<file path="src/rtl/ex_muldiv_ctrl.sv">
// ----------------------------------------------------------------------------
// ex_muldiv_ctrl
//
// Multi-cycle RV32M multiply/divide sequencer that sits beside the EX stage.
// An M-extension instruction in EX is latched and worked on one bit per
// cycle. A shift-add multiplier handles MUL*. A restoring divider handles
// DIV*/REM*. While the unit works it holds the front of the pipeline with
// stall. When the answer is ready it pulses done for one cycle, together
// with the result and the rd it belongs to.
//
// Ports:
//   clk       rising-edge clock
//   rst       synchronous active-high reset
//   md_valid  EX holds an M-extension instruction
//   func3     operation select (MUL, MULH, MULHSU, MULHU, DIV, DIVU, REM, REMU)
//   Read1     rs1 operand
//   Read2     rs2 operand
//   rd        destination register of the instruction in EX
//   flush     kills the in-flight operation (branch/jump redirect)
//   stall     holds the IF/ID/EX pipeline registers
//   busy      sequencer is not idle
//   done      one-cycle pulse: result and rd_MD are valid
//   result    operation result; holds its value until the next completion
//   rd_MD     rd of the completed operation; holds its value like result
// ----------------------------------------------------------------------------
module ex_muldiv_ctrl #(
    parameter int XLEN = 32
) (
    input  logic            clk,
    input  logic            rst,
    input  logic            md_valid,
    input  logic [2:0]      func3,
    input  logic [XLEN-1:0] Read1,
    input  logic [XLEN-1:0] Read2,
    input  logic [4:0]      rd,
    input  logic            flush,
    output logic            stall,
    output logic            busy,
    output logic            done,
    output logic [XLEN-1:0] result,
    output logic [4:0]      rd_MD
);

    localparam int CW = $clog2(XLEN + 1);

    typedef enum logic [2:0] {IDLE, PREP, CALC, FIX, DONE} state_t;

    state_t            r_state;
    state_t            w_nextState;

    logic [2:0]        r_func3;
    logic [XLEN-1:0]   r_opA;
    logic [XLEN-1:0]   r_opB;
    logic [4:0]        r_rd;
    logic [XLEN-1:0]   r_magA;
    logic [XLEN-1:0]   r_magB;
    logic              r_negRes;
    logic              r_negRem;
    logic [CW-1:0]     r_count;
    logic [2*XLEN-1:0] r_prod;
    logic [XLEN-1:0]   r_quot;
    logic [XLEN:0]     r_rem;
    logic [XLEN-1:0]   r_result;
    logic [4:0]        r_rdMD;
    logic              r_done;

    logic              w_isDiv;
    logic              w_aSigned;
    logic              w_bSigned;
    logic              w_aNeg;
    logic              w_bNeg;
    logic [XLEN-1:0]   w_absA;
    logic [XLEN-1:0]   w_absB;
    logic              w_divZero;
    logic              w_overflow;
    logic              w_fastPath;
    logic [XLEN-1:0]   w_fastResult;
    logic [XLEN:0]     w_addHi;
    logic [2*XLEN-1:0] w_prodNext;
    logic [XLEN:0]     w_remShift;
    logic [XLEN+1:0]   w_diff;
    logic              w_diffNeg;
    logic [2*XLEN-1:0] w_prodSigned;
    logic [XLEN-1:0]   w_quotSigned;
    logic [XLEN-1:0]   w_remSigned;
    logic [XLEN-1:0]   w_fixResult;
    logic [XLEN-1:0]   w_resultNext;

    // Operand preparation from the latched instruction. MUL is treated as
    // unsigned because the low word of the product does not depend on the
    // signedness of the operands. Only rs1 of MULHSU is signed.
    assign w_isDiv   = r_func3[2];
    assign w_aSigned = (r_func3 == 3'b001) || (r_func3 == 3'b010) ||
                       (r_func3 == 3'b100) || (r_func3 == 3'b110);
    assign w_bSigned = (r_func3 == 3'b001) || (r_func3 == 3'b100) ||
                       (r_func3 == 3'b110);
    assign w_aNeg    = w_aSigned & r_opA[XLEN-1];
    assign w_bNeg    = w_bSigned & r_opB[XLEN-1];
    assign w_absA    = w_aNeg ? -r_opA : r_opA;
    assign w_absB    = w_bNeg ? -r_opB : r_opB;

    // Divide corner cases have fixed architectural answers, so they skip the
    // iteration entirely. func3[1] tells REM/REMU apart from DIV/DIVU, and
    // func3[0] marks the unsigned forms. Overflow can only happen on signed ops.
    assign w_divZero  = w_isDiv && (r_opB == '0);
    assign w_overflow = w_isDiv && !r_func3[0] &&
                        (r_opA == {1'b1, {(XLEN-1){1'b0}}}) && (r_opB == '1);
    assign w_fastPath = w_divZero || w_overflow;

    always_comb begin
        w_fastResult = '0;
        if (w_divZero)
            w_fastResult = r_func3[1] ? r_opA : '1;
        else if (w_overflow)
            w_fastResult = r_func3[1] ? '0 : r_opA;
    end

    // One shift-add multiply step. The multiplier sits in the low half of
    // r_prod and is consumed from bit 0 as the partial product shifts in from
    // the top. The carry out of the add becomes the new top bit.
    assign w_addHi    = {1'b0, r_prod[2*XLEN-1:XLEN]} +
                        (r_prod[0] ? {1'b0, r_magA} : '0);
    assign w_prodNext = {w_addHi, r_prod[XLEN-1:1]};

    // One restoring divide step. The dividend shifts out of r_quot MSB first
    // into the remainder, and quotient bits shift into r_quot from the bottom.
    // The subtraction has an extra bit so that its sign shows whether to restore.
    assign w_remShift = {r_rem[XLEN-1:0], r_quot[XLEN-1]};
    assign w_diff     = {1'b0, w_remShift} - {2'b00, r_magB};
    assign w_diffNeg  = w_diff[XLEN+1];

    // Sign fix-up and output select after the iterations are finished.
    assign w_prodSigned = r_negRes ? -r_prod : r_prod;
    assign w_quotSigned = r_negRes ? -r_quot : r_quot;
    assign w_remSigned  = r_negRem ? -r_rem[XLEN-1:0] : r_rem[XLEN-1:0];

    always_comb begin
        w_fixResult = '0;
        if (w_isDiv)
            w_fixResult = r_func3[1] ? w_remSigned : w_quotSigned;
        else if (r_func3 == 3'b000)
            w_fixResult = w_prodSigned[XLEN-1:0];
        else
            w_fixResult = w_prodSigned[2*XLEN-1:XLEN];
    end

    // State register.
    always_ff @(posedge clk) begin
        if (rst)
            r_state <= IDLE;
        else
            r_state <= w_nextState;
    end

    // Next-state logic and pipeline handshake. Flush overrides every
    // transition. The result value is picked only on the edges that enter DONE.
    // stall falls in DONE, so EX advances on the same edge the sequencer goes
    // back to IDLE and the same instruction is never taken twice.
    always_comb begin
        w_nextState  = r_state;
        w_resultNext = r_result;
        stall        = md_valid && (r_state != DONE);
        busy         = (r_state != IDLE);
        case (r_state)
            IDLE: begin
                if (md_valid)
                    w_nextState = PREP;
            end
            PREP: begin
                if (w_fastPath) begin
                    w_nextState  = DONE;
                    w_resultNext = w_fastResult;
                end else begin
                    w_nextState = CALC;
                end
            end
            CALC: begin
                if (r_count == CW'(1))
                    w_nextState = FIX;
            end
            FIX: begin
                w_nextState  = DONE;
                w_resultNext = w_fixResult;
            end
            DONE: begin
                w_nextState = IDLE;
            end
            default: begin
                w_nextState = IDLE;
            end
        endcase
        if (flush)
            w_nextState = IDLE;
    end

    // Datapath registers. done is registered from the next state, so the
    // inputs never reach it combinationally. A flushed operation never enters
    // DONE, so result and rd_MD keep the values from the last completion.
    always_ff @(posedge clk) begin
        if (rst) begin
            r_func3  <= '0;
            r_opA    <= '0;
            r_opB    <= '0;
            r_rd     <= '0;
            r_magA   <= '0;
            r_magB   <= '0;
            r_negRes <= 1'b0;
            r_negRem <= 1'b0;
            r_count  <= '0;
            r_prod   <= '0;
            r_quot   <= '0;
            r_rem    <= '0;
            r_result <= '0;
            r_rdMD   <= '0;
            r_done   <= 1'b0;
        end else begin
            r_done <= (w_nextState == DONE);
            if (w_nextState == DONE) begin
                r_result <= w_resultNext;
                r_rdMD   <= r_rd;
            end
            case (r_state)
                IDLE: begin
                    if (md_valid && !flush) begin
                        r_func3 <= func3;
                        r_opA   <= Read1;
                        r_opB   <= Read2;
                        r_rd    <= rd;
                    end
                end
                PREP: begin
                    r_magA   <= w_absA;
                    r_magB   <= w_absB;
                    r_negRes <= w_aNeg ^ w_bNeg;
                    r_negRem <= w_aNeg;
                    r_count  <= CW'(XLEN);
                    r_prod   <= {{XLEN{1'b0}}, w_absB};
                    r_quot   <= w_absA;
                    r_rem    <= '0;
                end
                CALC: begin
                    r_count <= r_count - 1'b1;
                    if (w_isDiv) begin
                        r_rem  <= w_diffNeg ? w_remShift : w_diff[XLEN:0];
                        r_quot <= {r_quot[XLEN-2:0], ~w_diffNeg};
                    end else begin
                        r_prod <= w_prodNext;
                    end
                end
                default: begin
                end
            endcase
        end
    end

    assign done   = r_done;
    assign result = r_result;
    assign rd_MD  = r_rdMD;

endmodule

</file>
<file path="config.mk">
export PLATFORM = asap7
export DESIGN_NAME = ex_muldiv_ctrl
export DESIGN_NICKNAME = d
export VERILOG_FILES = /design/src/rtl/ex_muldiv_ctrl.sv
export SDC_FILE = /design/constraint.sdc
export NUM_CORES = 1
export LEC_CHECK = 0
export BUFFER_PORTS_ARGS = -buffer_cell BUFx2_ASAP7_75t_R
export CORE_ASPECT_RATIO = 1.2
export CORE_MARGIN = 1.2
export CORE_UTILIZATION = 63
export CORNER = BC
export DETAILED_ROUTE_END_ITERATION = 7
export GPL_TIMING_DRIVEN = 1
export HOLD_SLACK_MARGIN = 6.0
export PLACE_DENSITY = 0.81
export SLEW_MARGIN = 20
export SYNTH_ARGS = -nofsm -noshare
export SYNTH_HDL_FRONTEND = slang
export SYNTH_SLANG_ARGS = --single-unit
export TNS_END_PERCENT = 10
</file>
<file path="constraint.sdc">
# times in ps, capacitances in fF
create_clock -name clk -period 470 [get_ports clk]
set_input_delay 23.5 -clock clk [delete_from_list [all_inputs] [get_ports clk]]
set_output_delay 23.5 -clock clk [all_outputs]
set_load 1 [all_outputs]
</file>
== After elaboration in Yosys (flattened, before gate mapping) ==
Index checks and enable logic that the tools add are counted.
Word-level totals
  register bits after elaboration: 313
  bits of input ports: 76
  word-level logic and storage cells: 95
Cells by class
  add/sub/neg operators: 8
  equality and inequality tests: 15
  muxes and demuxes: 28
  bitwise operators: 4
  reduce and logical (&&, ||, !) cells: 24
Operator list (count)
  2-to-1 mux 32 bit: 16
  case mux 32 bit (2 select lines): 3
  2-to-1 mux 64 bit: 2
  negator 32 bit: 4
  case mux 64 bit (2 select lines): 1
  equality test 32 bit (second input constant): 2
  negator 64 bit: 1
  subtractor 33 x 32 -> 34 bit: 1
  adder 32 x 32 -> 33 bit: 1
  zero test 32 bit: 1
  2-to-1 mux 3 bit: 4
  case mux 3 bit (4 select lines): 1
  case mux 6 bit (2 select lines): 1
  equality test 3 x 2 -> 1 bit (second input constant): 3
  equality test 3 bit (second input constant): 3
  equality test 3 x 1 -> 1 bit (second input constant): 2
  equality test 6 x 1 -> 1 bit (second input constant): 1
  logical AND 1 bit: 6
  zero test 3 bit: 2
  logical OR 1 bit: 6
  != test 2 bit (second input constant): 3
  AND reduction 2 bit: 3
  subtractor 6 x 1 -> 6 bit (second input constant): 1
  nonzero test 2 bit: 2
  other kinds (7): 9

== Depth between registers and ports, before layout ==
Gate-level depths: netlist of the first run.
  depth after elaboration: 10
  depth in mapped cells: 18
  gate-level depth less buffers: 13

== Least setup slack after synthesis of the first run ==
Ideal clock, no wire load.
  path type: reg-to-reg
  start: reg r_prod[0]
  end: reg r_prod[53]
  library setup time: 15.0 ps
  arrival: 426.3 ps
  data required time: 455.0 ps
  setup slack: 28.7 ps
  stages on the path, launching flop included: 19
  buffers on the path: 6
  cell sequence: DFFHQNx1 BUFx3 BUFx2 BUFx2 BUFx3 BUFx3 BUFx2 NOR3x1 FAx1 AO221x1 OA21x2 OA21x2 AOI21x1 OA21x2 AO21x1 AO21x1 XNOR2x2 AO32x1 AND2x2
Between the ends
  cells in the longest elaborated chain, start to end: 4
RTL lines
  from (decl): line 60  | logic [2*XLEN-1:0] r_prod;
  from (signal assigned): line 237  | r_prod <= {{XLEN{1'b0}}, w_absB};
  from (signal assigned): line 247  | r_prod <= w_prodNext;
  2-to-1 mux 32 bit: line 122  | (r_prod[0] ? {1'b0, r_magA} : '0);
  adder 32 x 32 -> 33 bit: line 121  | assign w_addHi = {1'b0, r_prod[2*XLEN-1:XLEN]} +
  2-to-1 mux 64 bit: line 243  | if (w_isDiv) begin
  case mux 64 bit (2 select lines): line 222  | case (r_state)
No other way between the ends. The select of a mux whose other input is x is not followed.
A chain may end at the register's enable or synchronous reset.

== Final worst setup path of the first run ==
Ends and elaborated chain as after synthesis.

==> reports/metrics.yaml, run 1 <==
vias_per_cell: 9.02
dr_wl_m4_microns: 1220
n_antenna_cell: 0
fin_skew_ps: 9.13
avgRoutedWirePerCell_microns: 3.02
first_global_vias: 26141
place_ws_ps: 87.3
routed-via-count: 29735
cts_hold_buf: 282
ys_seq_area_frac: 0.251
die_y_microns: 28.7
status: "finished clean"
worstPathRequired_ps: 534
fin_crit_sh: 0.894
synthesis.nets: 2972
syn_area_sq_um: 363
crit_arrival_ps: 484
core_sq_um: 565
yosysWarnings: 1
portBuffers: 115
period_minus_slack_ps: 420
syn2layout_area_growth_pct: 7.63
path_clk_slew_ps: 23
grt_max_degree: 86
max_cap_violations: 0
place_hpwl_microns: 7030
p_leak_nw: 279
wl_m2_microns: 2940
end_kind: "flip-flop"
start_util: 0.642
avgSynthCellArea_sq_um: 0.125
hold_violations: 0
critPathKind: "reg -> reg"
startpoint_type: "flip-flop"
synth_top_cell_by_area: "DFFHQNx1"
rows: 96
io_pins: 116
grt_pass1_wl_microns: 14700
min_path_type: "in -> reg"
syn_inst: 2894
htreeDepth: 1
track_usage: 0.164
grt_remaining_overflow: 0
drtAntennaViolNets: 0
fin_ws_ps: 49.9
ys_top_cells_by_count: "DFFHQNx1, OA211x2, AO21x1, NAND2x1, BUFx2"
slew_violations: 0
cts_resized: 0
vdd_drop_max_mv: 7.21
ys_ff_latch: 312
die_w_microns: 24.3
post-route-util: 0.691
die_area_sq_um: 697
cts_setup_buffers: 0
powerDensity_nw_per_um2: 7000
nets: 3172
cts_root_buf: "BUFx8"
firstDrtPassIters: 6
relSlewSlack: 0.258
cp_max_fo: 57
drt_wl_total_microns: 9970
synth_top_area_frac: 0.251
drive_gt1_frac: 0.466
rsz0062_at_grt: "no"
setup_viol: 0
clock_path_buffers: 3
cts_buffers: 18
wl_m3_microns: 5390
synth_area_leaders: "DFFHQNx1, XNOR2x2, OA211x2, AO21x1, NAND2x1"
async_flop_share: 0
fmax_mhz: 2380
yosysMostFrequentCell: "DFFHQNx1"
gp_congestion: 0.657
tightest_slew_ps: 238
setup_tns_ps: 0
synth.distinct_cells: 47
cts_tree: "done"
fill_cells: 2583
initialDrtViolationCount: 799
clk_latency_ps: 73
cts_sinks: 312
synth_top_flop_cell: "DFFHQNx1"
drc_errors: 0
==> sequential cells by signal (all words and copies together), names as in the netlist <==
register  count
r_opA        32
r_magB       32
result       32
r_magA       32
r_negRem      1
r_rd          5
rd_MD         5
r_count       6
r_func3       3
r_negRes      1
r_state       3
r_rem        32
r_opB        32
r_quot       32
r_prod       64
==> critical path, stage by stage (launching register included) <==
cell,delay (ps)
DFFHQNx2,59
BUFx6f,24
INVx1,65
OR3x1,39
OAI21x1,10
OA31x2,22
OA21x2,21
AO21x1,21
AO21x1,28
XNOR2x2,29
AO32x1,22
AND2x2,15
==> cell usage in the layout, fill, tap and decap left out, types with 17 or more instances in the layout <==
| master | count |
|---|---|
| BUFx2 | 397 |
| DFFHQNx1 | 310 |
| OA211x2 | 256 |
| AO21x1 | 246 |
| NAND2x1 | 239 |
| XNOR2x2 | 196 |
| AND2x2 | 189 |
| AND3x1 | 143 |
| INVx1 | 134 |
| NOR2x1 | 97 |
| OA21x2 | 97 |
| XOR2x2 | 93 |
| OR3x1 | 84 |
| AND4x1 | 75 |
| AOI211x1 | 66 |
| OR2x2 | 58 |
| AOI21x1 | 49 |
| AO32x1 | 48 |
| OAI21x1 | 47 |
| MAJx2 | 39 |
| BUFx3 | 23 |
| AND5x1 | 19 |
| XNOR2x1 | 19 |
| OA222x2 | 17 |
==> worst paths after layout <==
| kind | start | to | slack (ps) | depth (start not counted) |
|---|---|---|---|---|
| min reg2reg | result[1] | result[1] | 41 | 1 |
| max | r_prod[0] | r_prod[53] | 50 | 11 |
| min | rst | r_rem[22] | 2 | 3 |
| max reg2reg | r_prod[0] | r_prod[53] | 50 | 11 |
==> through the flow <==
step,hold WS (ps),cell area [sq um],instances,power [mW]
floorplan,32.4,363,2894,1.73
global placement,40.8,361,2984,1.81
detailed placement,40.3,361,2984,1.81
CTS,6.03,391,3298,2.70
global route,6.26,391,3298,2.77
finish,1.52,391,3298,2.73
==> layer usage <==
layer | up-vias | part of all wire | track usage
M4 | 301 | 0.12 | 0.0335
M1 | 10705 | - | -
M6 | 4 | 0.00030 | 0.000532
M2 | 16193 | 0.29 | 0.336
M5 | 4 | 0.042 | 0.0431
M7 | - | 0.0011 | 0.00175
M3 | 2528 | 0.54 | 0.373
==> area by class of cell <==
cell class              count  area, sq um  share of cell area
repair buffers            426         31.9              0.0817
clock buffers              28         7.80              0.0200
clock inverters             4        0.671             0.00172
well taps                 192         5.60              0.0143
flip-flops and latches    312         91.0               0.233
multi-input cells        2200          248               0.634
inverters                 136         5.99              0.0153
==> cells by family after synthesis <==
family	Yosys count	share of synthesized area
AND/OR/NAND/NOR	940	0.236
buffers and inverters	382	0.0674
flip-flops	312	0.251
XOR/XNOR	308	0.137
adder cells (fa/ha/maj)	41	0.0152
AO/OA/AOI/OAI	911	0.294
==> report_power, final <==
part           total, mW  switching (mW)  internal [mW]
combinational      0.718           0.332          0.386
clock              0.876           0.395          0.481
sequential          1.14          0.0841           1.06
No activity file was read; power rests on OpenSTA's default activity.
==> run 2: changes to the inputs <==
--- a/config.mk
+++ b/config.mk
@@ -6,14 +6,15 @@
 export NUM_CORES = 1
 export LEC_CHECK = 0
 export BUFFER_PORTS_ARGS = -buffer_cell BUFx2_ASAP7_75t_R
+export CAP_MARGIN = 20
 export CORE_ASPECT_RATIO = 1.2
 export CORE_MARGIN = 1.2
-export CORE_UTILIZATION = 63
+export CORE_UTILIZATION = 40
 export CORNER = BC
 export DETAILED_ROUTE_END_ITERATION = 7
 export GPL_TIMING_DRIVEN = 1
 export HOLD_SLACK_MARGIN = 6.0
-export PLACE_DENSITY = 0.81
+export PLACE_DENSITY = 0.56
 export SLEW_MARGIN = 20
 export SYNTH_ARGS = -nofsm -noshare
 export SYNTH_HDL_FRONTEND = slang
==> reports/metrics.yaml, run 2 (synthesized netlist as in run 1, its figures left out) <==
status: "finished clean"
relSlewSlack: 0.271
rsz0062_at_grt: "no"
wl_m2_microns: 4050
die_area_sq_um: 1060
grt_remaining_overflow: 0
vias_per_cell: 8.50
core_sq_um: 896
mostFrequentLayoutCells: "BUFx2, DFFHQNx1, OA211x2"
largest_reg_flops: 64
setup_viol: 0
cts_setup_buffers: 0
clk_latency_ps: 76
hold_violations: 0
cts_root_buf: "BUFx8"
first_global_vias: 25484
post-route-util: 0.443
p_leak_nw: 283
routed-via-count: 29152
end_kind: "flip-flop"
die_w_microns: 29.9
drtAntennaViolNets: 0
critPathKind: "reg -> reg"
min_path_type: "in -> reg"
path_clk_slew_ps: 14
fin_crit_sh: 0.834
track_usage: 0.118
startpoint_type: "flip-flop"
io_pins: 116
start_util: 0.405
vdd_drop_max_mv: 6.78
portBuffers: 115
die_y_microns: 35.4
crit_arrival_ps: 457
wl_m3_microns: 5730
rows: 121
grt_pass1_wl_microns: 15700
place_hpwl_microns: 8070
regMostFlops: "r_prod"
dr_wl_m4_microns: 869
cts_sinks: 312
cts_tree: "done"
firstDrtPassIters: 7
slowest_delay_ps: 58
avgRoutedWirePerCell_microns: 3.19
cp_common_cell: "BUFx3"
powerDensity_nw_per_um2: 7160
cts_buffers: 20
cp_slowest_cell: "AND2x2"
n_antenna_cell: 0
syn2layout_area_growth_pct: 9.52
slew_violations: 0
setup_tns_ps: 0
clock_path_buffers: 3
drive_gt1_frac: 0.470
fin_skew_ps: 9.81
cp_max_fo: 39
initialDrtViolationCount: 685
drc_errors: 0
nets: 3192
worstPathRequired_ps: 535
power.total_mw: 2.85
gp_congestion: 0.616
drt_wl_total_microns: 10900
fmax_mhz: 2550
grt_max_degree: 81
period_minus_slack_ps: 392
crit_chain: "BUFx3 > INVx1 > BUFx3 > NAND2x1 > AND2x2 > BUFx3 > AOI211x1"
tightest_slew_ps: 233
final_common_cell: "BUFx2"
htreeDepth: 1
max_cap_violations: 0
[run 2: cell count changes in the layout (fill, tap and decap cells not counted)]
cell          previous run  this run
BUFx3                   23        21
CKINVDCx5p33             0         1
BUFx4f                   1         0
INVx5                    1         3
BUFx6f                   7        12
BUFx24                   2         5
CKINVDCx9p33             0         1
INVx3                    2         3
BUFx16f                 15        19
CKINVDCx12               1         0
INVx6                    1         0
BUFx2                  397       411
BUFx12                   6         2
[run 2: stage by stage]
step / setup WS, ps / hold slack, ps / area (sq um) / cells
3_5_place_dp: 100 / 40.5 / 365 / 3098
3_3_place_gp: 101 / 41.2 / 365 / 3098
2_1_floorplan: 28.7 / 32.4 / 363 / 2894
5_1_grt: 77.9 / 12.0 / 397 / 3431
4_1_cts: 99.1 / 7.48 / 397 / 3430
6_report: 77.8 / 14.2 / 397 / 3431
[run 2: layer usage]
metal | up-vias | part of all wire | global-route usage
M7 | - | 0 | 0
M6 | 0 | 0.00018 | 0
M5 | 4 | 0.026 | 0.0206
M4 | 189 | 0.080 | 0.0201
M3 | 1690 | 0.52 | 0.262
M2 | 16526 | 0.37 | 0.266
M1 | 10743 | - | -
[run 2: final timing paths]
| kind | start | to | slack [ps] | cells after the start |
|---|---|---|---|---|
| max | r_func3[2] | r_quot[21] | 78 | 7 |
| max reg2reg | r_func3[2] | r_quot[21] | 78 | 7 |
| min | flush | r_state[1] | 14 | 6 |
| min reg2reg | result[18] | result[18] | 41 | 1 |
[run 2: layout make-up]
| type | count | area, sq um |
|---|---|---|
| multi-input combinational | 2200 | 248 |
| clock inverter | 7 | 1.18 |
| tap | 303 | 8.84 |
| timing repair buffer | 444 | 33.8 |
| inverter | 136 | 5.99 |
| fill | 4364 | 499 |
| sequential | 312 | 91.0 |
| clock buffer | 29 | 9.03 |
[run 2: report_power, final]
group          switching [mW]  leakage, nW  internal (mW)  total, mW
logic                   0.334          222          0.386      0.720
clock network           0.421         9.71          0.564      0.985
registers              0.0850         51.2           1.06       1.14
total                   0.840          283           2.01       2.85
[run 2: critical path: cells and delay by family (launching register included)]
family	cells	cell delay [ps]
flops	1	42
compound gates	1	21
simple gates	2	110
buf+inv	4	137
[run 2: what timing repair did]
| action | 4_1_cts | 5_1_grt |
|---|---|---|
| hold buffers | 296 | 0 |
| gates resized for setup | 0 | 0 |
| hold endpoints to repair | 88 | 0 |
==> run 3: changes to the inputs <==
==> constraint.sdc (replaced) <==
# times in ps, capacitances in fF
create_clock -name clk -period 410 [get_ports clk]
set_input_delay 20.5 -clock clk [delete_from_list [all_inputs] [get_ports clk]]
set_output_delay 20.5 -clock clk [all_outputs]
set_load 1 [all_outputs]
==> reports/metrics.yaml, run 3 (synthesized netlist as in run 1, its figures left out) <==
status: "finished clean"
fin_crit_sh: 0.879
setup_viol: 0
cts_sinks: 312
min_path_type: "in -> reg"
vdd_drop_max_mv: 8.13
cts_buffers: 19
period_minus_slack_ps: 360
grt_pass1_wl_microns: 15500
final_common_cell: "BUFx2"
portBuffers: 115
cts_root_buf: "BUFx8"
fill_cells: 4447
hold_violations: 0
track_usage: 0.117
cp_max_fo: 34
rows: 121
slew_violations: 0
fin_cells: 3472
firstDrtPassIters: 4
min-delay-start: "rst"
dp_cells: 3117
rsz0062_at_grt: "no"
nets: 3234
crit_start: "r_rem[10]"
r2r-start: "r_rem[10]"
fin_skew_ps: 12.2
crit_chain: "INVx1 > OA211x2 > AO221x1 > AO32x1 > OR3x1 > AO221x1 > BUFx6f > AND2x2 > XNOR2x1 > AO32x1 > AND2x2"
clock_path_buffers: 3
regMostFlops: "r_prod"
drc_errors: 0
largest_reg_flops: 64
die_y_microns: 35.4
max_cap_violations: 0
gp_congestion: 0.623
post-route-util: 0.445
crit_family: "compound AO/OA/AOI/OAI gates"
path_buf_inv: 2
drtAntennaViolNets: 0
n_antenna_cell: 0
core_sq_um: 896
startpoint_type: "flip-flop"
syn2layout_area_growth_pct: 9.91
fmax_mhz: 2780
htreeDepth: 1
mostFrequentLayoutCells: "BUFx2, DFFHQNx1, OA211x2"
end_kind: "flip-flop"
start_util: 0.405
initialDrtViolationCount: 625
die_w_microns: 29.9
path_clk_slew_ps: 18
avgRoutedWirePerCell_microns: 3.09
tightest_slew_ps: 170
seq_area_sq_um: 91.0
first_global_vias: 25766
io_pins: 116
drt_wl_total_microns: 10700
slowest_delay_ps: 50
powerDensity_nw_per_um2: 7880
routed-via-count: 29135
crit_arrival_ps: 427
place_hpwl_microns: 8050
grt_remaining_overflow: 0
power.total_mw: 3.14
cp_slowest_cell: "DFFHQNx1"
multi_input_area_sq_um: 248
vias_per_cell: 8.39
worstPathRequired_ps: 477
p_leak_nw: 284
die_area_sq_um: 1060
cts_tree: "done"
critPathKind: "reg -> reg"
relSlewSlack: 0.468
clk_latency_ps: 76
grt_max_degree: 68
setup_tns_ps: 0
drive_gt1_frac: 0.476
## run 3: through the flow
stage / hold slack [ps] / setup WS, ps / instance area (sq um)
final: 12.1 / 49.8 / 399
after global routing: 9.17 / 45.2 / 399
after CTS: 6.04 / 53.9 / 399
after detailed placement: 41.5 / 66.2 / 367
after global placement: 41.0 / 66.7 / 367
after floorplan: 29.4 / 2.62 / 363
## run 3: what timing repair did
action,in CTS,in global routing
hold buffers,321,0
setup buffers,0,0
resized for setup,0,0
hold endpoints to repair,98,0
## run 3: power breakdown
part | switching (mW) | internal, mW | total (mW)
registers | 0.0933 | 1.21 | 1.30
logic | 0.388 | 0.445 | 0.833
clock network | 0.451 | 0.555 | 1.01
## run 3: final timing paths
kind,end,cells past startpoint,slack (ps)
max,r_rem[2],11,50
max reg2reg,r_rem[2],11,50
min,r_rem[29],6,12
min reg2reg,result[3],1,41
## run 3: layout make-up
cell class                      count  area share
Clock buffer                       31      0.0201
Tap cell                          303      0.0222
Clock inverter                      3    0.000841
Inverter                          136      0.0150
Timing Repair Buffer              487      0.0928
Sequential cell                   312       0.228
Multi-Input combinational cell   2200       0.621
## run 3: layer usage
metal,global-route usage,wire length (microns),vias to the layer above
M7,0,0,-
M6,0,1,0
M5,0.0199,258,4
M4,0.0269,897,187
M3,0.263,5700,1601
M2,0.250,3870,16512
M1,-,-,10831
## run 3: worst register-to-register path, delay by kind of cell, from the launching register on
family	cells	stage delay, ps
AO/OA/AOI/OAI	5	142
XOR/XNOR	1	15
buffers and inverters	2	49
flip-flops	1	50
AND/OR/NAND/NOR	3	98
